The PDK used here is ASAP7 with modified .lib files: the timing, capacitance and power values were changed, while the .lef, .gds and wire RC files are unchanged. All results below are for the modified .lib, and differ from what the original PDK gives.

==> config.mk <==
export PLATFORM = asap7
export DESIGN_NAME = bus_word_assembler_flat
export DESIGN_NICKNAME = d
export VERILOG_FILES = /design/src/rtl/bus_word_assembler_if.sv /design/src/rtl/bus_word_assembler.sv /design/src/flat_wrapper.sv
export SDC_FILE = /design/constraint.sdc
export NUM_CORES = 1
export LEC_CHECK = 0
export BC_NLDM_LIB_FILES = /design/modified/asap7sc7p5t_AO_RVT_FF_nldm_211120.lib /design/modified/asap7sc7p5t_INVBUF_RVT_FF_nldm_220122.lib /design/modified/asap7sc7p5t_OA_RVT_FF_nldm_211120.lib /design/modified/asap7sc7p5t_SIMPLE_RVT_FF_nldm_211120.lib /design/modified/asap7sc7p5t_SEQ_RVT_FF_nldm_220123.lib
export BUFFER_PORTS_ARGS = -buffer_cell BUFx2_ASAP7_75t_R
export CORE_MARGIN = 1
export CORE_UTILIZATION = 53
export CORNER = BC
export DETAILED_ROUTE_END_ITERATION = 16
export GPL_ROUTABILITY_DRIVEN = 0
export PLACE_DENSITY = 0.85
export SLEW_MARGIN = 20
export SYNTH_ARGS = -nofsm -noshare
export SYNTH_HDL_FRONTEND = slang
export SYNTH_SLANG_ARGS = --single-unit
==> constraint.sdc <==
# times in ps, capacitances in fF
create_clock -name i_clk -period 251 [get_ports i_clk]
set_input_delay 50.2 -clock i_clk [delete_from_list [all_inputs] [get_ports i_clk]]
set_output_delay 50.2 -clock i_clk [all_outputs]
set_load 2 [all_outputs]
==> src/rtl/bus_word_assembler_if.sv <==
// Bus-side capture interface: load strobes and bus value in, assembled operand and status out.
interface bus_word_assembler_if #(
    parameter int unsigned BUS_WIDTH  = 16,
    parameter int unsigned DATA_WIDTH = 16
);
    logic [BUS_WIDTH-1:0]  i_bus_data;
    logic                  i_load_byte;
    logic                  i_load_word;
    logic                  i_consume;
    logic [DATA_WIDTH-1:0] o_data;
    logic                  o_valid;
    logic                  o_half;
    logic                  o_overrun;
    logic                  o_conflict;

    modport slave (
        input  i_bus_data, i_load_byte, i_load_word, i_consume,
        output o_data, o_valid, o_half, o_overrun, o_conflict
    );

    modport master (
        output i_bus_data, i_load_byte, i_load_word, i_consume,
        input  o_data, o_valid, o_half, o_overrun, o_conflict
    );
endinterface

==> src/rtl/bus_word_assembler.sv <==
// Assembles a 16-bit operand from one word load or two byte loads (low then high)
// and flags overrun and simultaneous-strobe misuse with sticky bits.
module bus_word_assembler #(
    parameter int unsigned BUS_WIDTH  = 16,
    parameter int unsigned BYTE_WIDTH = 8,
    parameter int unsigned DATA_WIDTH = 16
) (
    input logic                  i_clk,
    input logic                  i_reset,
    bus_word_assembler_if.slave  io_bus
);
    typedef enum logic [1:0] {
        StEmpty = 2'd0,
        StHalf  = 2'd1,
        StFull  = 2'd2
    } state_e;

    state_e                r_state;
    logic [DATA_WIDTH-1:0] r_data;
    logic                  r_overrun;
    logic                  r_conflict;

    state_e                w_state_eff;
    state_e                w_state_next;
    logic [DATA_WIDTH-1:0] w_data_next;
    logic                  w_overrun_next;
    logic                  w_conflict_next;
    logic [BYTE_WIDTH-1:0] w_byte;

    assign w_byte = io_bus.i_bus_data[BYTE_WIDTH-1:0];

    always_comb begin
        // Consume acts before the load; the unused encoding also falls back to empty.
        w_state_eff = r_state;
        if (io_bus.i_consume || (r_state != StHalf && r_state != StFull)) begin
            w_state_eff = StEmpty;
        end

        w_state_next    = w_state_eff;
        w_data_next     = r_data;
        w_overrun_next  = r_overrun;
        w_conflict_next = r_conflict;

        if (io_bus.i_load_word) begin
            w_data_next  = io_bus.i_bus_data[DATA_WIDTH-1:0];
            w_state_next = StFull;
            if (io_bus.i_load_byte) begin
                w_conflict_next = 1'b1;
            end
        end else if (io_bus.i_load_byte) begin
            case (w_state_eff)
                StHalf: begin
                    w_data_next[DATA_WIDTH-1:BYTE_WIDTH] = w_byte;
                    w_state_next                         = StFull;
                end
                StFull: begin
                    w_overrun_next = 1'b1;
                end
                default: begin
                    w_data_next  = {{(DATA_WIDTH-BYTE_WIDTH){1'b0}}, w_byte};
                    w_state_next = StHalf;
                end
            endcase
        end
    end

    always_ff @(posedge i_clk) begin
        if (i_reset) begin
            r_state    <= StEmpty;
            r_data     <= '0;
            r_overrun  <= 1'b0;
            r_conflict <= 1'b0;
        end else begin
            r_state    <= w_state_next;
            r_data     <= w_data_next;
            r_overrun  <= w_overrun_next;
            r_conflict <= w_conflict_next;
        end
    end

    assign io_bus.o_data     = r_data;
    assign io_bus.o_valid    = (r_state == StFull);
    assign io_bus.o_half     = (r_state == StHalf);
    assign io_bus.o_overrun  = r_overrun;
    assign io_bus.o_conflict = r_conflict;
endmodule

==> src/flat_wrapper.sv <==
// flat-port wrapper written by rule: the top's interface ports become plain ports
module bus_word_assembler_flat 
#(
    parameter int unsigned BUS_WIDTH  = 16,
    parameter int unsigned BYTE_WIDTH = 8,
    parameter int unsigned DATA_WIDTH = 16
)
  (i_clk, i_reset, io_bus_i_bus_data, io_bus_i_load_byte, io_bus_i_load_word, io_bus_i_consume, io_bus_o_data, io_bus_o_valid, io_bus_o_half, io_bus_o_overrun, io_bus_o_conflict);
  bus_word_assembler_if #(.BUS_WIDTH(BUS_WIDTH), .DATA_WIDTH(DATA_WIDTH)) io_bus_i ();
  input logic i_clk;
  input logic i_reset;
  input wire logic [$bits(io_bus_i.i_bus_data)-1:0] io_bus_i_bus_data;
  input wire logic [$bits(io_bus_i.i_load_byte)-1:0] io_bus_i_load_byte;
  input wire logic [$bits(io_bus_i.i_load_word)-1:0] io_bus_i_load_word;
  input wire logic [$bits(io_bus_i.i_consume)-1:0] io_bus_i_consume;
  output wire logic [$bits(io_bus_i.o_data)-1:0] io_bus_o_data;
  output wire logic [$bits(io_bus_i.o_valid)-1:0] io_bus_o_valid;
  output wire logic [$bits(io_bus_i.o_half)-1:0] io_bus_o_half;
  output wire logic [$bits(io_bus_i.o_overrun)-1:0] io_bus_o_overrun;
  output wire logic [$bits(io_bus_i.o_conflict)-1:0] io_bus_o_conflict;
  assign io_bus_i.i_bus_data = io_bus_i_bus_data;
  assign io_bus_i.i_load_byte = io_bus_i_load_byte;
  assign io_bus_i.i_load_word = io_bus_i_load_word;
  assign io_bus_i.i_consume = io_bus_i_consume;
  assign io_bus_o_data = io_bus_i.o_data;
  assign io_bus_o_valid = io_bus_i.o_valid;
  assign io_bus_o_half = io_bus_i.o_half;
  assign io_bus_o_overrun = io_bus_i.o_overrun;
  assign io_bus_o_conflict = io_bus_i.o_conflict;
  bus_word_assembler #(.BUS_WIDTH(BUS_WIDTH), .BYTE_WIDTH(BYTE_WIDTH), .DATA_WIDTH(DATA_WIDTH)) u_core (.i_clk(i_clk), .i_reset(i_reset), .io_bus(io_bus_i));
endmodule
==> asap7_excerpts/config.mk <==
# Excerpt of asap7/config.mk
# A value set with ?= is a default, which the design's own settings replace.
export DONT_USE_CELLS          = *x1p*_ASAP7* *xp*_ASAP7*
export DONT_USE_CELLS          += SDF* ICG*
export IO_PLACER_H             ?= M4
export IO_PLACER_V             ?= M5
export MIN_ROUTING_LAYER       ?= M2
export MIN_CLK_ROUTING_LAYER   ?= M4
export MAX_ROUTING_LAYER       ?= M7
==> asap7_excerpts/tech.lef <==
# Excerpt of asap7/lef/asap7_tech_1x_201209.lef
LAYER M1
  TYPE ROUTING ;
  DIRECTION VERTICAL ;
  PITCH 0.036 ;
  WIDTH 0.018 ;
END M1
LAYER M2
  TYPE ROUTING ;
  DIRECTION HORIZONTAL ;
  WIDTH 0.018 ;
  PITCH 0.045 0.036 ;
END M2
LAYER M3
  TYPE ROUTING ;
  DIRECTION VERTICAL ;
  PITCH 0.036 ;
  WIDTH 0.018 ;
END M3
LAYER M4
  TYPE ROUTING ;
  DIRECTION HORIZONTAL ;
  PITCH 0.048 ;
  WIDTH 0.024 ;
END M4
LAYER M5
  TYPE ROUTING ;
  DIRECTION VERTICAL ;
  PITCH 0.048 ;
  WIDTH 0.024 ;
END M5
LAYER M6
  TYPE ROUTING ;
  DIRECTION HORIZONTAL ;
  PITCH 0.064 ;
  WIDTH 0.032 ;
END M6
LAYER M7
  TYPE ROUTING ;
  DIRECTION VERTICAL ;
  PITCH 0.064 ;
  WIDTH 0.032 ;
  TYPE ROUTING ;
  DIRECTION VERTICAL ;
END M7
# Excerpt of asap7/lef/asap7sc7p5t_28_R_1x_220121a.lef
SITE asap7sc7p5t
  CLASS CORE ;
  SIZE 0.054 BY 0.270 ;
END asap7sc7p5t
==> asap7_excerpts/setRC.tcl <==
# Excerpt of asap7/setRC.tcl
# kohm/um and fF/um, for estimates until the routed wires are extracted.
set_layer_rc -layer M2 -resistance 4.62311E-02 -capacitance 1.84542E-01
set_layer_rc -layer M3 -resistance 3.63251E-02 -capacitance 1.53955E-01
set_layer_rc -layer M4 -resistance 2.03083E-02 -capacitance 1.89434E-01
set_layer_rc -layer M5 -resistance 1.93005E-02 -capacitance 1.71593E-01
set_layer_rc -layer M6 -resistance 1.18619E-02 -capacitance 1.76146E-01
set_layer_rc -layer M7 -resistance 1.25311E-02 -capacitance 1.47030E-01
set_wire_rc -signal -resistance 3.23151E-02 -capacitance 1.73323E-01
set_wire_rc -clock -resistance 5.13971E-02 -capacitance 1.44549E-01
==> asap7_excerpts/modified/cells.lib <==
/* modified .lib (not the original values) */
/* Excerpt of the modified library that the flow read. It holds, for a selection of cell families,
   the type with the most total area after synthesis of the first run. It also covers part of the
   worst setup path after synthesis of the first run. Delay tables are given for some arcs of that
   path, cut to the rows and columns near its slews and loads. Of an arc's conditions, only those
   that set its delay on the path are kept. Further tables are examples, with their first few index
   points only. Units and nominal conditions, the same in each file, are given once. Everything else
   is left out. */
/* /design/modified/asap7sc7p5t_AO_RVT_FF_nldm_211120.lib (modified) */
library (asap7sc7p5t_AO_RVT_FF_nldm_211120) {
  delay_model : table_lookup;
  capacitive_load_unit (1,ff);
  leakage_power_unit : "1pW";
  time_unit : "1ps";
  voltage_unit : "1V";
  input_threshold_pct_fall : 50;
  input_threshold_pct_rise : 50;
  nom_voltage : 0.77;
  output_threshold_pct_fall : 50;
  output_threshold_pct_rise : 50;
  slew_lower_threshold_pct_fall : 10;
  slew_lower_threshold_pct_rise : 10;
  slew_upper_threshold_pct_fall : 90;
  slew_upper_threshold_pct_rise : 90;
  lu_table_template (delay_template_7x7_x1) {
    variable_1 : input_net_transition;
    variable_2 : total_output_net_capacitance;
  }
  cell (AO32x1_ASAP7_75t_R) {
    area : 0.11664;
    leakage_power () {
      value : 121.574;
    }
    pin (Y) {
      direction : output;
      function : "(A1 * A2 * A3) + (B1 * B2)";
      timing () {
        related_pin : "A1";
        timing_sense : positive_unate;
        timing_type : combinational;
        when : "(A2 * A3 * B1 * !B2)";
        cell_fall (delay_template_7x7_x1) {
          index_1 ("10, 20");
          index_2 ("0.72, 1.44");
          values ( \
            "15.0909, 16.8901", \
            "16.7059, 18.5129" \
          );
        }
      }
    }
    pin (A1) {
      direction : input;
      capacitance : 0.611526;
      rise_capacitance : 0.606136;
      fall_capacitance : 0.611526;
    }
    pin (A2) {
      direction : input;
      capacitance : 0.516711;
      rise_capacitance : 0.516711;
      fall_capacitance : 0.513027;
    }
    pin (A3) {
      direction : input;
      capacitance : 0.569193;
      rise_capacitance : 0.569193;
      fall_capacitance : 0.565215;
    }
    pin (B1) {
      direction : input;
      capacitance : 0.5345;
      rise_capacitance : 0.533675;
      fall_capacitance : 0.5345;
    }
    pin (B2) {
      direction : input;
      capacitance : 0.487398;
      rise_capacitance : 0.487398;
      fall_capacitance : 0.481751;
    }
  }
}
/* /design/modified/asap7sc7p5t_INVBUF_RVT_FF_nldm_220122.lib (modified) */
library (asap7sc7p5t_INVBUF_RVT_FF_nldm_211120) {
  lu_table_template (delay_template_7x7_x1) {
    variable_1 : input_net_transition;
    variable_2 : total_output_net_capacitance;
  }
  cell (BUFx6f_ASAP7_75t_R) {
    area : 0.1458;
    leakage_power () {
      value : 250.493;
    }
    pin (Y) {
      direction : output;
      function : "A";
      timing () {
        related_pin : "A";
        timing_sense : positive_unate;
        timing_type : combinational;
        cell_fall (delay_template_7x7_x1) {
          index_1 ("5, 10");
          index_2 ("2.88, 5.76, 11.52");
          values ( \
            "6.41416, 7.31115, 8.81854", \
            "7.35081, 8.24126, 9.75975" \
          );
        }
      }
    }
    pin (A) {
      direction : input;
      capacitance : 1.38649;
      rise_capacitance : 1.38649;
      fall_capacitance : 1.3828;
    }
  }
  cell (INVx1_ASAP7_75t_R) {
    area : 0.04374;
    leakage_power () {
      value : 37.5086;
    }
    pin (Y) {
      direction : output;
      function : "!A";
      timing () {
        related_pin : "A";
        timing_sense : negative_unate;
        timing_type : combinational;
        cell_fall (delay_template_7x7_x1) {
          index_1 ("20, 40, 80");
          index_2 ("0.72, 1.44, 2.88");
          values ( \
            "7.21816, 9.85539, 13.9281", \
            "9.07049, 12.6262, 18.1335", \
            "11.2579, 16.0292, 23.3004" \
          );
        }
      }
    }
    pin (A) {
      direction : input;
      capacitance : 0.74525;
      rise_capacitance : 0.745209;
      fall_capacitance : 0.74525;
    }
  }
}
/* /design/modified/asap7sc7p5t_OA_RVT_FF_nldm_211120.lib (modified) */
library (asap7sc7p5t_OA_RVT_FF_nldm_211120) {
  lu_table_template (delay_template_7x7_x1) {
    variable_1 : input_net_transition;
    variable_2 : total_output_net_capacitance;
  }
  power_lut_template (power_template_7x7_x1) {
    variable_1 : input_transition_time;
    variable_2 : total_output_net_capacitance;
  }
  cell (OA211x2_ASAP7_75t_R) {
    area : 0.11664;
    leakage_power () {
      value : 182.384;
    }
    pin (Y) {
      direction : output;
      function : "(A1 * B * C) + (A2 * B * C)";
      timing () {
        related_pin : "B";
        timing_sense : positive_unate;
        timing_type : combinational;
        when : "(A1 * !A2 * C)";
        cell_rise (delay_template_7x7_x1) {
          index_1 ("10, 20");
          index_2 ("1.44, 2.88");
          values ( \
            "16.1736, 18.3857", \
            "17.8176, 20.0301" \
          );
        }
      }
      internal_power () {
        related_pin : "C";
        when : "(!A1 * A2 * B)";
        rise_power (power_template_7x7_x1) {
          index_1 ("5, 10, 20");
          index_2 ("1.44, 2.88");
          values ( \
            "0.191078, 0.196073", \
            "0.189306, 0.194132", \
            "0.187107, 0.191184" \
          );
        }
      }
    }
    pin (A1) {
      direction : input;
      capacitance : 0.692692;
      rise_capacitance : 0.686898;
      fall_capacitance : 0.692692;
    }
    pin (A2) {
      direction : input;
      capacitance : 0.730136;
      rise_capacitance : 0.729686;
      fall_capacitance : 0.730136;
    }
    pin (B) {
      direction : input;
      capacitance : 0.559382;
      rise_capacitance : 0.559382;
      fall_capacitance : 0.550772;
    }
    pin (C) {
      direction : input;
      capacitance : 0.572494;
      rise_capacitance : 0.572494;
      fall_capacitance : 0.562102;
    }
  }
}
/* /design/modified/asap7sc7p5t_SIMPLE_RVT_FF_nldm_211120.lib (modified) */
library (asap7sc7p5t_SIMPLE_RVT_FF_nldm_250407) {
  lu_table_template (delay_template_7x7) {
    variable_1 : input_net_transition;
    variable_2 : total_output_net_capacitance;
  }
  power_lut_template (power_template_7x7) {
    variable_1 : input_transition_time;
    variable_2 : total_output_net_capacitance;
  }
  cell (AND2x2_ASAP7_75t_R) {
    area : 0.08748;
    cell_leakage_power : 100.528;
    leakage_power () {
      value : 100.528;
    }
    pin (Y) {
      direction : output;
      function : "(A * B)";
      timing () {
        related_pin : "A";
        timing_sense : positive_unate;
        timing_type : combinational;
        cell_rise (delay_template_7x7) {
          index_1 ("5, 10");
          index_2 ("1.44, 2.88, 5.76");
          values ( \
            "11.288, 13.2209, 16.5551", \
            "12.0415, 13.9725, 17.3023" \
          );
        }
      }
    }
    pin (A) {
      direction : input;
      capacitance : 0.559872;
      rise_capacitance : 0.559872;
      fall_capacitance : 0.548694;
    }
    pin (B) {
      direction : input;
      capacitance : 0.571241;
      rise_capacitance : 0.570378;
      fall_capacitance : 0.571241;
    }
  }
  cell (NAND2x1_ASAP7_75t_R) {
    area : 0.08748;
    cell_leakage_power : 116.836;
    leakage_power () {
      value : 116.836;
    }
    pin (Y) {
      direction : output;
      function : "(!A) + (!B)";
      timing () {
        related_pin : "B";
        timing_sense : negative_unate;
        timing_type : combinational;
        cell_rise (delay_template_7x7) {
          index_1 ("5, 10");
          index_2 ("0.72, 1.44");
          values ( \
            "6.29191, 8.39521", \
            "7.88191, 10.0156" \
          );
        }
      }
      internal_power () {
        related_pin : "B";
        rise_power (power_template_7x7) {
          index_1 ("5, 10, 20");
          index_2 ("0.72, 1.44");
          values ( \
            "0.168345, 0.184055", \
            "0.15354, 0.167171", \
            "0.148307, 0.156461" \
          );
        }
      }
    }
    pin (A) {
      direction : input;
      capacitance : 0.992662;
      rise_capacitance : 0.992662;
      fall_capacitance : 0.961685;
    }
    pin (B) {
      direction : input;
      capacitance : 0.994106;
      rise_capacitance : 0.992625;
      fall_capacitance : 0.994106;
    }
  }
  cell (NOR2x2_ASAP7_75t_R) {
    area : 0.1458;
    cell_leakage_power : 152.302;
    leakage_power () {
      value : 152.302;
    }
    pin (Y) {
      direction : output;
      function : "(!A * !B)";
      timing () {
        related_pin : "A";
        timing_sense : negative_unate;
        timing_type : combinational;
        cell_rise (delay_template_7x7) {
          index_1 ("5, 10, 20");
          index_2 ("1.44, 2.88, 5.76");
          values ( \
            "5.19057, 6.656, 9.5174", \
            "6.10394, 7.62037, 10.4992", \
            "7.28336, 9.09728, 12.2922" \
          );
        }
      }
    }
    pin (A) {
      direction : input;
      capacitance : 2.71972;
      rise_capacitance : 2.63003;
      fall_capacitance : 2.71972;
    }
    pin (B) {
      direction : input;
      capacitance : 2.87229;
      rise_capacitance : 2.87229;
      fall_capacitance : 2.86684;
    }
  }
  cell (OR3x4_ASAP7_75t_R) {
    area : 0.13122;
    cell_leakage_power : 341.492;
    leakage_power () {
      value : 341.492;
    }
    pin (Y) {
      direction : output;
      function : "(A) + (B) + (C)";
      timing () {
        related_pin : "A";
        timing_sense : positive_unate;
        timing_type : combinational;
        cell_rise (delay_template_7x7) {
          index_1 ("5, 10, 20");
          index_2 ("2.88, 5.76");
          values ( \
            "13.1082, 15.2731", \
            "14.4933, 16.6563", \
            "17.1169, 19.2681" \
          );
        }
      }
    }
    pin (A) {
      direction : input;
      capacitance : 0.569369;
      rise_capacitance : 0.569369;
      fall_capacitance : 0.568575;
    }
    pin (B) {
      direction : input;
      capacitance : 0.53358;
      rise_capacitance : 0.523159;
      fall_capacitance : 0.53358;
    }
    pin (C) {
      direction : input;
      capacitance : 0.558778;
      rise_capacitance : 0.547809;
      fall_capacitance : 0.558778;
    }
  }
  cell (XNOR2x1_ASAP7_75t_R) {
    area : 0.17496;
    cell_leakage_power : 194.655;
    leakage_power () {
      value : 194.655;
    }
    pin (Y) {
      direction : output;
      function : "(A * B) + (!A * !B)";
      timing () {
        related_pin : "A";
        timing_sense : non_unate;
        timing_type : combinational;
        cell_rise (delay_template_7x7) {
          index_1 ("5, 10");
          index_2 ("0.72, 1.44");
          values ( \
            "5.85659, 7.42148", \
            "7.09542, 8.63083" \
          );
        }
      }
    }
    pin (A) {
      direction : input;
      capacitance : 1.88297;
      rise_capacitance : 1.83297;
      fall_capacitance : 1.88297;
    }
    pin (B) {
      direction : input;
      capacitance : 1.90315;
      rise_capacitance : 1.88714;
      fall_capacitance : 1.90315;
    }
  }
}
/* /design/modified/asap7sc7p5t_SEQ_RVT_FF_nldm_220123.lib (modified) */
library (asap7sc7p5t_SEQ_RVT_FF_nldm_220123) {
  lu_table_template (delay_template_7x7) {
    variable_1 : input_net_transition;
    variable_2 : total_output_net_capacitance;
  }
  power_lut_template (passive_power_template_7x1) {
    variable_1 : input_transition_time;
  }
  cell (DFFHQNx1_ASAP7_75t_R) {
    area : 0.2916;
    leakage_power () {
      value : 226.047;
    }
    pin (QN) {
      direction : output;
      function : "IQN";
      timing () {
        related_pin : "CLK";
        timing_sense : non_unate;
        timing_type : rising_edge;
        cell_rise (delay_template_7x7) {
          index_1 ("5, 10, 20");
          index_2 ("2.88, 5.76, 11.52");
          values ( \
            "39.5556, 48.034, 62.8753", \
            "40.9871, 49.4846, 64.3381", \
            "43.4038, 51.8836, 66.7236" \
          );
        }
      }
    }
    pin (CLK) {
      direction : input;
      capacitance : 0.485469;
      rise_capacitance : 0.481228;
      fall_capacitance : 0.485469;
      internal_power () {
        when : "(!D * !QN)";
        fall_power (passive_power_template_7x1) {
          index_1 ("5, 10, 20");
          values ( \
            "0.671543, 0.666122, 0.661298" \
          );
        }
      }
    }
    pin (D) {
      direction : input;
      capacitance : 0.577855;
      rise_capacitance : 0.577855;
      fall_capacitance : 0.575908;
    }
    ff (IQN,IQNN) {
      clocked_on : "CLK";
      next_state : "!D";
    }
  }
}
Results with the modified .lib:
; Word level (Yosys, flattened, before mapping)
; Index checks and enable logic that the tools add are counted.
; Widths: inputs -> output; s select.
[word_totals]
reg_bits = 20
in_bits = 21
output_inout_bits = 20
word_cells = 32
[classes]
n_eq_ne = 8
n_mux = 8
bitwise_logic = 1
n_reduce_logical = 9
[ops]
columns = op, count
row1 = $mux 16, 2
row2 = $pmux 8 s2, 1
row3 = $mux 8, 1
row4 = $mux 2, 3
row5 = $reduce_and 2->1, 3
row6 = $eq 2x1->1 const B, 2
row7 = $eq 2x2->1 const B, 2
row8 = $ne 2x1->1 const B, 2
row9 = $ne 2x2->1 const B, 2
row10 = $pmux 2 s2, 1
row11 = $reduce_or 2->1, 2
row12 = $reduce_and 3->1, 1
row13 = $reduce_bool 2->1, 1
row14 = $logic_and 1x1->1, 1
row15 = $logic_or 1x1->1, 1
row16 = $not 1->1, 1

; Depth between registers and ports, before layout
; Gate-level depths: netlist of the first run.
[depth]
word_depth = 9
mapped_depth = 7

; Worst setup path after synthesis of the first run
; OpenSTA, ideal clock, no wires.
[synth_path]
path_kind = register -> register
start = register u_core.r_state[1]
end = register u_core.r_data[12] (netlist: u_core.io_bus.o_data[12])
setup_time_ps = 13.9
t_arrival_ps = 116.9
required_ps = 237.1
slack_ps = 120.1
stages_incl_launch_ff = 7
n_path_buf = 2
synth_period_minus_slack_ps = 130.9
path_cell_list = DFFHQNx1 -> INVx1 -> AO32x1 -> BUFx3 -> BUFx6f -> NAND2x1 -> OA211x2
[synth_via]
elab_chain_len = 8
[synth_lines]
columns = element, line
row1 = start: declaration, bus_word_assembler.sv:18  ; state_e r_state;
row2 = start signal: assignment, bus_word_assembler.sv:69  ; r_state <= StEmpty;
row3 = start signal: assignment, bus_word_assembler.sv:74  ; r_state <= w_state_next;
row4 = $ne 2x1->1 or $ne 2x2->1 (tied branches), bus_word_assembler.sv:35  ; if (io_bus.i_consume || (r_state != StHalf && r_state != StFull)) begin
row5 = $logic_and 1x1->1, bus_word_assembler.sv:35
row6 = $logic_or 1x1->1, bus_word_assembler.sv:35
row7 = $mux 2 (*), bus_word_assembler.sv:35
row8 = $eq 2x2->1 or $eq 2x1->1 (tied branches), bus_word_assembler.sv:51  ; case (w_state_eff)
row9 = $pmux 8 s2, bus_word_assembler.sv:51
row10 = $mux 16, bus_word_assembler.sv:50  ; end else if (io_bus.i_load_byte) begin
row11 = $mux 16, bus_word_assembler.sv:44  ; if (io_bus.i_load_word) begin
row12 = end signal: assignment, bus_word_assembler.sv:75  ; r_data <= w_data_next;
row13 = end: declaration, bus_word_assembler.sv:19  ; logic [DATA_WIDTH-1:0] r_data;
; Every way passes the cells marked *; elsewhere a longest branch is shown, timed or not. The select of a mux whose other input is x is not followed.
; A chain may end at the register's enable or synchronous reset.

; Worst setup path in the final report of the first run
[layout_path]
start = register u_core.r_state[0]
end = output port io_bus_o_half
[layout_via]
elab_chain_len = 1
[layout_lines]
columns = element, line
row1 = $eq 2x1->1, bus_word_assembler.sv:83  ; assign io_bus.o_half = (r_state == StHalf);
row2 = end: declaration, flat_wrapper.sv:18  ; output wire logic [$bits(io_bus_i.o_half)-1:0] io_bus_o_half;
; Every way passes these cells.

; The excerpt's cells in the synthesized netlist of the first run
[synth_cell_usage]
columns = cell, count, area_um2
row1 = DFFHQNx1, 20, 5.832
row2 = OA211x2, 17, 1.983
row3 = NAND2x1, 17, 1.487
row4 = AO32x1, 9, 1.050
row5 = INVx1, 24, 1.050
row6 = BUFx6f, 4, 0.583
row7 = AND2x2, 3, 0.262
row8 = XNOR2x1, 1, 0.175
row9 = NOR2x2, 1, 0.146
row10 = OR3x4, 1, 0.131
row11 = types not in the excerpt (7), 15, 1.385
row12 = all cells, 112, 14.084

; Cell delays on the worst setup path before layout of the first run
; OpenSTA, ideal clock, no wires.
[synth_launch]
path_kind = register -> register
launch_clk_at_ps = 0.0
[synth_path_arcs]
columns = cell, arc, edge_in_out, in_slew_ps, fanout, load_cap_fF, arc_delay_ps
row1 = DFFHQNx1, CLK->QN, rise->rise, 0.0, 5, 5.14, 44.8
row2 = INVx1, A->Y, rise->fall, 35.8, 3, 2.52, 16.0
row3 = AO32x1, A1->Y, fall->fall, 19.8, 1, 0.72, 16.7
row4 = BUFx3, A->Y, fall->fall, 6.6, 7, 7.35, 10.1
row5 = BUFx6f, A->Y, fall->fall, 8.4, 10, 7.53, 8.4
row6 = NAND2x1, B->Y, fall->rise, 5.4, 1, 0.56, 5.9
row7 = OA211x2, B->Y, rise->rise, 11.4, 1, 0.58, 15.1
[synth_capture]
t_arrival_ps = 116.9
required_ps = 237.1
slack_ps = 120.1

Results with the modified .lib:
==> impl_metrics.ini, run 1 <==
[setup_path]
critical_path_class = reg2out
critPathRequiredTime_ps = 201
cp_top_family = flip-flops
critPathBufInv = 2
slowest_delay_ps = 53
worstPathArrival_ps = 116
start_kind = flop
crit_fanout = 9
end_kind = output port
slowest_stage = DFFHQNx1
crit_chain = INVx1, AND2x2, BUFx2

[drt]
drt_iter0_markers = 47
wl_per_cell_um = 1.568
ant_nets = 0
vias = 1121
first_pass_iters = 3
drt-vias-per-instance = 6.126
drc = 0
wl_um = 287

[pwr]
p_leak_uw = 0.01404
ir_drop_mv = 6.100
power.density_nw_per_um2 = 13850
finalPower_uw = 240.8

[timing]
tns_ps = 0
max_slew_margin_pct = 72.59
whs_ps = 41.62
hold_violations = 0
rsz0062_at_grt = no
clock_skew_ps = 0.9343
fin_crit_ps = 166.0
max_freq_mhz = 6024
drv_slew = 0
finalCritPeriodShare_pct = 66.14
finalSetupViolations = 0
worst_pin_slew_ps = 87.70

[cts]
numCtsBuffers = 3
cts_root_buf = BUFx2
cts_tree = done
clk_pin_slew_ps = 12
postCtsResizedCells = 0
cts_max_path_buffers = 2
hold_buffers = 0
clock_latency_ps = 17
post-cts-setup-buffer-count = 0
htreeDepth = 1
cts.sinks = 20

[global_route]
grt_pass1_wl_um = 453
grt_pass1_vias = 1111
grt_overflow = 0
grt_usage_pct = 6.969
grt_max_degree = 21

[floorplan]
ios = 41
die_area_um2 = 51.19
start_util_pct = 57.09
dieHeight_um = 7.155
coreArea_um2 = 24.67
fp.dieW_um = 7.155
rows = 18

[synthesis]
ys_seq_elements = 20
synthCells = 112
synth_area_um2 = 14.08
synth_nets = 133
ys_seq_area_share_pct = 41.41
yosysWarnings = 1
synth_cell_types = 17
syn_area_per_cell_um2 = 0.1258

[layout]
syn2layout_area_growth_pct = 23.40
postLayoutCoreUtil_pct = 70.45
diodes = 0
final_nets = 170
final-seq-area_um2 = 5.832
fillCellCount = 153
finalNonFillerCells = 183
multiInputGateArea_um2 = 6.313
drive_gt1_share_pct = 46.94

[place]
dp_hpwl_um = 220.7
post-place-cells = 180
io_buffer_count = 40

[outcome]
outcome = completed

[run]
maxCapViolations = 0

[hold_path]
min_path_type = reg2reg
kinds of logic (layout without fill, tap and decap cells):
logic type / Yosys count / in the layout / share of synthesized area [%]
AOI/OAI and AO/OA: 34 / 34 / 27.33
xor gates and xnor gates: 1 / 1 / 1.242
buffers and inverters: 32 / 67 / 13.77
DFF: 20 / 20 / 41.41
and+or+nand+nor: 25 / 25 / 16.25
final timing paths:
path | startpoint | to | slack [ps] | depth (start not counted)
min reg2reg | u_core.io_bus.o_overrun | u_core.io_bus.o_overrun | 42 | 2
max | u_core.r_state[0] | io_bus_o_half | 85 | 3
min | u_core.io_bus.o_overrun | u_core.io_bus.o_overrun | 42 | 2
max reg2reg | u_core.r_state[1] | u_core.io_bus.o_data[14] | 98 | 4
metrics by stage:
stage | setup slack [ps] | area, um^2
4_1_cts | 86.13 | 17.38
6_report | 85.00 | 17.38
3_5_place_dp | 81.87 | 17.16
2_1_floorplan | 120.1 | 14.08
5_1_grt | 82.53 | 17.38
3_3_place_gp | 84.90 | 17.16
worst register-to-register path, stage delays in order (launching register included):
cell and delay, ps:
DFFHQNx1 50, INVx1 19, AO32x1 42, NAND2x1 20
OA211x2 17
area by class of cell:
type	count	area share [%]
clock buffers	3	1.258
inverters	24	6.040
multi-input cells	60	36.33
flip-flops and latches	20	33.56
well taps	36	6.040
repair buffers	40	16.78
synth_stat cells:
library cell | number | area [um^2]
NAND2x1 | 17 | 1.487
NOR2x1 | 1 | 0.08748
OA211x2 | 17 | 1.983
AOI21x1 | 2 | 0.2333
NOR2x2 | 1 | 0.1458
AND2x2 | 3 | 0.2624
OA21x2 | 4 | 0.4082
AO32x1 | 9 | 1.050
DFFHQNx1 | 20 | 5.832
INVx1 | 24 | 1.050
BUFx6f | 4 | 0.5832
XNOR2x1 | 1 | 0.1750
AO21x1 | 2 | 0.1750
BUFx2 | 3 | 0.2187
AND3x1 | 2 | 0.1750
BUFx3 | 1 | 0.08748
OR3x4 | 1 | 0.1312
cell usage in the layout (no fill, tap or decap), types with 2 or more instances in the layout:
master / synthesis / layout
NAND2x1: 17 / 17
OA21x2: 4 / 4
AO32x1: 9 / 9
AO21x1: 2 / 2
BUFx2: 3 / 43
INVx1: 24 / 24
AND3x1: 2 / 2
AOI21x1: 2 / 2
OA211x2: 17 / 17
AND2x2: 3 / 3
DFFHQNx1: 20 / 20
sequential cells by signal, indices dropped and copies added (netlist names):
signal,count
u_core.io_bus.o_conflict,1
u_core.io_bus.o_data,16
u_core.io_bus.o_overrun,1
u_core.r_state,2
where the power goes:
| group | leakage (uW) | switching, uW | internal, uW |
|---|---|---|---|
| Sequential | 0.00482 | 7.51 | 120 |
| Clock | 0.000125 | 33.3 | 19.1 |
| Combinational | 0.00910 | 31.5 | 28.9 |
metal layers:
metal | vias up | routed length (um) | track usage [%] | part of all wire [%]
M1 | 445 | - | - | -
M2 | 562 | 94 | 13.16 | 33
M3 | 84 | 135 | 14.09 | 47
M4 | 30 | 31 | 2.647 | 11
M5 | 0 | 25 | 4.311 | 8.7
M6 | 0 | 0 | 0 | 0
M7 | - | 0 | 0 | 0
Note: power is estimated with default switching activity, not from simulation.
==> inputs of run 2 (changes only) <==
--- a/config.mk
+++ b/config.mk
@@ -8,11 +8,11 @@
 export BC_NLDM_LIB_FILES = /design/modified/asap7sc7p5t_AO_RVT_FF_nldm_211120.lib /design/modified/asap7sc7p5t_INVBUF_RVT_FF_nldm_220122.lib /design/modified/asap7sc7p5t_OA_RVT_FF_nldm_211120.lib /design/modified/asap7sc7p5t_SIMPLE_RVT_FF_nldm_211120.lib /design/modified/asap7sc7p5t_SEQ_RVT_FF_nldm_220123.lib
 export BUFFER_PORTS_ARGS = -buffer_cell BUFx2_ASAP7_75t_R
 export CORE_MARGIN = 1
-export CORE_UTILIZATION = 53
+export CORE_UTILIZATION = 49
 export CORNER = BC
 export DETAILED_ROUTE_END_ITERATION = 16
 export GPL_ROUTABILITY_DRIVEN = 0
-export PLACE_DENSITY = 0.85
+export PLACE_DENSITY = 0.79
 export SLEW_MARGIN = 20
 export SYNTH_ARGS = -nofsm -noshare
 export SYNTH_HDL_FRONTEND = slang
==> constraint.sdc (replaced) <==
# times in ps, capacitances in fF
create_clock -name i_clk -period 160 [get_ports i_clk]
set_input_delay 32 -clock i_clk [delete_from_list [all_inputs] [get_ports i_clk]]
set_output_delay 32 -clock i_clk [all_outputs]
set_load 2 [all_outputs]
Results with the modified .lib:
==> run 2 against run 1 <==
  * Count of clock-buffer cells in the layout grew 1
  * Clock skew grew 0.39 ps
  * Critical path type unchanged
  * Worst hold slack lost 17 ps
  * Clock power grew 130%
  * Cell area grew 3.4%
  * Critical path depth is the same
  * Combinational power grew 65%
==> impl_metrics.ini, run 2 (synthesis gave the netlist of run 1 again) <==
[outcome]
outcome = completed

[floorplan]
coreArea_um2 = 27.15
start_util_pct = 51.88
fp.dieW_um = 7.361
dieHeight_um = 7.361
ios = 41
rows = 19
die_area_um2 = 54.18

[cts]
cts_tree = done
cts_max_path_buffers = 2
htreeDepth = 1
post-cts-setup-buffer-count = 0
cts_root_buf = BUFx2
clk_pin_slew_ps = 14
numCtsBuffers = 3
postCtsResizedCells = 0
clock_latency_ps = 18
cts.sinks = 20
hold_buffers = 0

[layout]
final_cell_mix = BUFx2 (43), INVx1 (24), DFFHQNx1 (20), NAND2x1 (17), OA211x2 (17)
drive_gt1_share_pct = 48.68
final_common_cell = BUFx2
fillCellCount = 157
finalNonFillerCells = 190
final_nets = 174
syn2layout_area_growth_pct = 27.54
postLayoutCoreUtil_pct = 66.17
diodes = 0
largest_reg_flops = 16

[drt]
wl_per_cell_um = 1.479
ant_nets = 0
first_pass_iters = 2
drc = 0
vias = 1112
drt_iter0_markers = 34
drt-vias-per-instance = 5.853
wl_um = 281

[setup_path]
critPathBufInv = 2
end_kind = output port
crit_chain = INVx1, AND2x2, BUFx2
cp_num_cells = 3
start_kind = flop
slowest_delay_ps = 53
r2r_start = u_core.r_state[0]
critical_path_class = reg2out
critical_path.endpoint = io_bus_o_half
critPathRequiredTime_ps = 128
crit_fanout = 9
r2r_cells = 4
crit_start = u_core.r_state[0]
r2r_end = u_core.io_bus.o_data[15]
worstPathArrival_ps = 117
slowest_stage = DFFHQNx1
cp_top_family = flip-flops
reg2reg_slack_ps = 35

[timing]
rsz0062_at_grt = no
max_freq_mhz = 6699
finalSetupViolations = 0
finalCritPeriodShare_pct = 93.30
clock_skew_ps = 1.328
max_slew_margin_pct = 84.42
fin_crit_ps = 149.3
worst_pin_slew_ps = 49.85
hold_violations = 0
drv_slew = 0
tns_ps = 0

[pwr]
finalPower_uw = 418.7
netSwitchingFraction_pct = 28.60
power.density_nw_per_um2 = 23310
ir_drop_mv = 10.44
p_switching_uw = 119.8
p_int_uw = 298.9
combPwrFrac_pct = 23.7
p_leak_uw = 0.01447
seqPwrFrac_pct = 47.6
p_clk_share_pct = 28.7

[global_route]
grt_pass1_vias = 1135
grt_usage_pct = 6.907
grt_pass1_wl_um = 466
grt_max_degree = 21
grt_overflow = 0

[hold_path]
min_path_type = in2reg

[place]
dp_hpwl_um = 221.3
io_buffer_count = 40
post-place-cells = 186

[run]
maxCapViolations = 0
run 2: cell count changes in the layout (fill, tap and decap cells not counted):
cell / change
BUFx8: +1
BUFx3: +4
run 2: worst reg2reg max path, stage by stage (launching register included):
cell and delay (ps):
DFFHQNx1 53, INVx1 16, AND2x2 19, AO32x1 17
OA211x2 14
run 2: metrics by stage:
stage,setup slack (ps),cell area [um^2],hold slack [ps]
final,10.72,17.96,24.83
after global routing,7.150,17.96,24.23
after CTS,11.88,17.96,24.87
after detailed placement,30.20,17.57,41.88
after global placement,31.48,17.57,41.12
after floorplan,29.14,14.08,38.96
run 2: layout make-up:
cell class,instances,area [um^2],share of cell area [%]
multi-input combinational,60,6.313,35.15
tap,38,1.108,6.169
inverter,24,1.050,5.844
sequential,20,5.832,32.47
timing repair buffer,44,3.266,18.18
clock buffer,4,0.3937,2.192
run 2: worst min-delay path by stage:
| stage | cells past startpoint | slack, ps | end | from |
|---|---|---|---|---|
| after floorplan | 1 | 39 | u_core.io_bus.o_data[0] | io_bus_i_bus_data[0] |
| after global placement | 2 | 41 | u_core.io_bus.o_overrun | u_core.io_bus.o_overrun |
| after detailed placement | 2 | 42 | u_core.io_bus.o_overrun | u_core.io_bus.o_overrun |
| after CTS | 2 | 25 | u_core.io_bus.o_data[6] | io_bus_i_bus_data[6] |
| after global routing | 2 | 24 | u_core.io_bus.o_data[6] | io_bus_i_bus_data[6] |
| final | 2 | 25 | u_core.io_bus.o_data[5] | io_bus_i_bus_data[5] |
run 2: per-layer routing:
| metal | routed length [um] | up-vias | share of wire (%) | global-route usage [%] |
|---|---|---|---|---|
| M1 | - | 454 | - | - |
| M2 | 96 | 546 | 34 | 13.58 |
| M3 | 130 | 77 | 46 | 13.53 |
| M4 | 24 | 35 | 8.5 | 2.496 |
| M5 | 30 | 0 | 11 | 4.362 |
| M6 | 0 | 0 | 0 | 0 |
| M7 | 0 | - | 0 | 0 |
run 2: power by group through the flow:
stage / logic (uW) / clock network, uW / registers, uW
after floorplan: 68.1 / 0 / 203
after global placement: 98.7 / 0 / 204
after detailed placement: 99.2 / 0 / 204
after CTS: 100 / 119 / 199
after global routing: 104 / 124 / 200
final: 99.4 / 120 / 199
==> inputs of run 3 (changes only) <==
--- a/config.mk
+++ b/config.mk
@@ -13,6 +13,7 @@
 export DETAILED_ROUTE_END_ITERATION = 16
 export GPL_ROUTABILITY_DRIVEN = 0
 export PLACE_DENSITY = 0.79
+export REMOVE_ABC_BUFFERS = 1
 export SLEW_MARGIN = 20
 export SYNTH_ARGS = -nofsm -noshare
 export SYNTH_HDL_FRONTEND = slang
Results with the modified .lib:
==> run 3 against run 2 <==
  * Wire length decreased by 1.1%
  * Count of clock-buffer cells in the layout decreased by 1
  * Clock power fell by 23%
  * Clock skew shrank 0.15 ps
  * Core utilization is 0.38 points lower
  * Flip-flop and latch count is the same
  * Non-clock buffer count did not move
  * Sequential power barely moved
  * Critical path type unchanged
==> impl_metrics.ini, run 3 (synthesis gave the netlist of run 1 again) <==
[outcome]
outcome = completed

[drt]
vias = 1103
wl_m4_um = 20
drt-vias-per-instance = 5.805
wl_um = 278
drc = 0
route.m3.wl_um = 134
first_pass_iters = 4
wl_m2_um = 91
ant_nets = 0
drt_iter0_markers = 18
wl_per_cell_um = 1.463

[setup_path]
start_kind = flop
worstPathArrival_ps = 115
crit_fanout = 9
critPathRequiredTime_ps = 128
end_kind = output port
slowest_delay_ps = 53
slowest_stage = DFFHQNx1
critical_path_class = reg2out
crit_chain = INVx1, AND2x2, BUFx2

[cts]
clock_latency_ps = 18
post-cts-setup-buffer-count = 0
cts_root_buf = BUFx2
postCtsResizedCells = 0
cts_max_path_buffers = 2
cts.sinks = 20
htreeDepth = 1
numCtsBuffers = 3
hold_buffers = 0
clk_pin_slew_ps = 14
cts_tree = done

[timing]
finalCritPeriodShare_pct = 92.11
finalSetupViolations = 0
max_slew_margin_pct = 84.71
fin_crit_ps = 147.4
drv_slew = 0
clock_skew_ps = 1.177
rsz0062_at_grt = no
max_freq_mhz = 6785
hold_violations = 0
tns_ps = 0
whs_ps = 24.69
worst_pin_slew_ps = 48.92

[floorplan]
coreArea_um2 = 27.15
rows = 19
dieHeight_um = 7.361
start_util_pct = 51.88
die_area_um2 = 54.18
ios = 41
fp.dieW_um = 7.361

[layout]
syn2layout_area_growth_pct = 26.81
final_common_cell = BUFx2
drive_gt1_share_pct = 48.68
final_cell_mix = BUFx2 (43), INVx1 (24), DFFHQNx1 (20), NAND2x1 (17), OA211x2 (17)
diodes = 0
final_nets = 174
finalNonFillerCells = 190
largest_reg_flops = 16

[place]
dp_hpwl_um = 221.5
post-place-cells = 186
io_buffer_count = 40

[global_route]
grt_max_degree = 21
grt_overflow = 0
grt_pass1_wl_um = 448
grt_usage_pct = 6.570
grt_pass1_vias = 1143

[pwr]
power.density_nw_per_um2 = 21870
p_leak_uw = 0.01438
ir_drop_mv = 10.85

[hold_path]
min_path_type = in2reg

[run]
maxCapViolations = 0
-- run 3: through the flow --
step           total power, uW  worst slack (ps)  area (um^2)  utilization (%)
2_1_floorplan            259.2             14.98        13.19                -
3_3_place_gp             302.8             31.61        17.57            64.72
3_5_place_dp             303.8             29.69        17.57            64.72
4_1_cts                  392.5             13.13        17.86            65.79
5_1_grt                  401.8             7.774        17.86            65.79
6_report                 390.5             12.62        17.86            65.79
-- run 3: path summary, 6_finish.rpt --
check / slack (ps) / depth (start not counted) / end / from
max: 13 / 3 / io_bus_o_half / u_core.r_state[0]
min: 25 / 2 / u_core.io_bus.o_data[7] / io_bus_i_bus_data[7]
max reg2reg: 35 / 5 / u_core.io_bus.o_data[6] / u_core.r_state[0]
min reg2reg: 41 / 2 / u_core.io_bus.o_overrun / u_core.io_bus.o_overrun
-- run 3: layout make-up --
class	count	area [um^2]
flip-flops and latches	20	5.832
repair buffers	44	3.266
clock buffers	3	0.2187
multi-input cells	60	6.313
well taps	38	1.108
clock inverters	1	0.07290
fillers	152	9.287
inverters	24	1.050
-- run 3: worst max-delay path: cells and delay by family, from the launching register on --
family | cells | cell delay, ps
buffers and inverters | 2 | 24
flip-flops | 1 | 53
AND/OR/NAND/NOR | 1 | 19
-- run 3: routing by layer --
layer | part of all wire, % | GRT usage, %
M2 | 33 | 12.56
M3 | 48 | 12.98
M4 | 7.2 | 2.415
M5 | 12 | 4.362
M6 | 0 | 0
M7 | 0 | 0
-- run 3: power breakdown --
group          switching (uW)  internal [uW]  total (uW)
Clock                    59.4           32.5        91.9
Sequential               10.7            189         199
Combinational            50.9           48.5        99.4
Total                     121            270         391
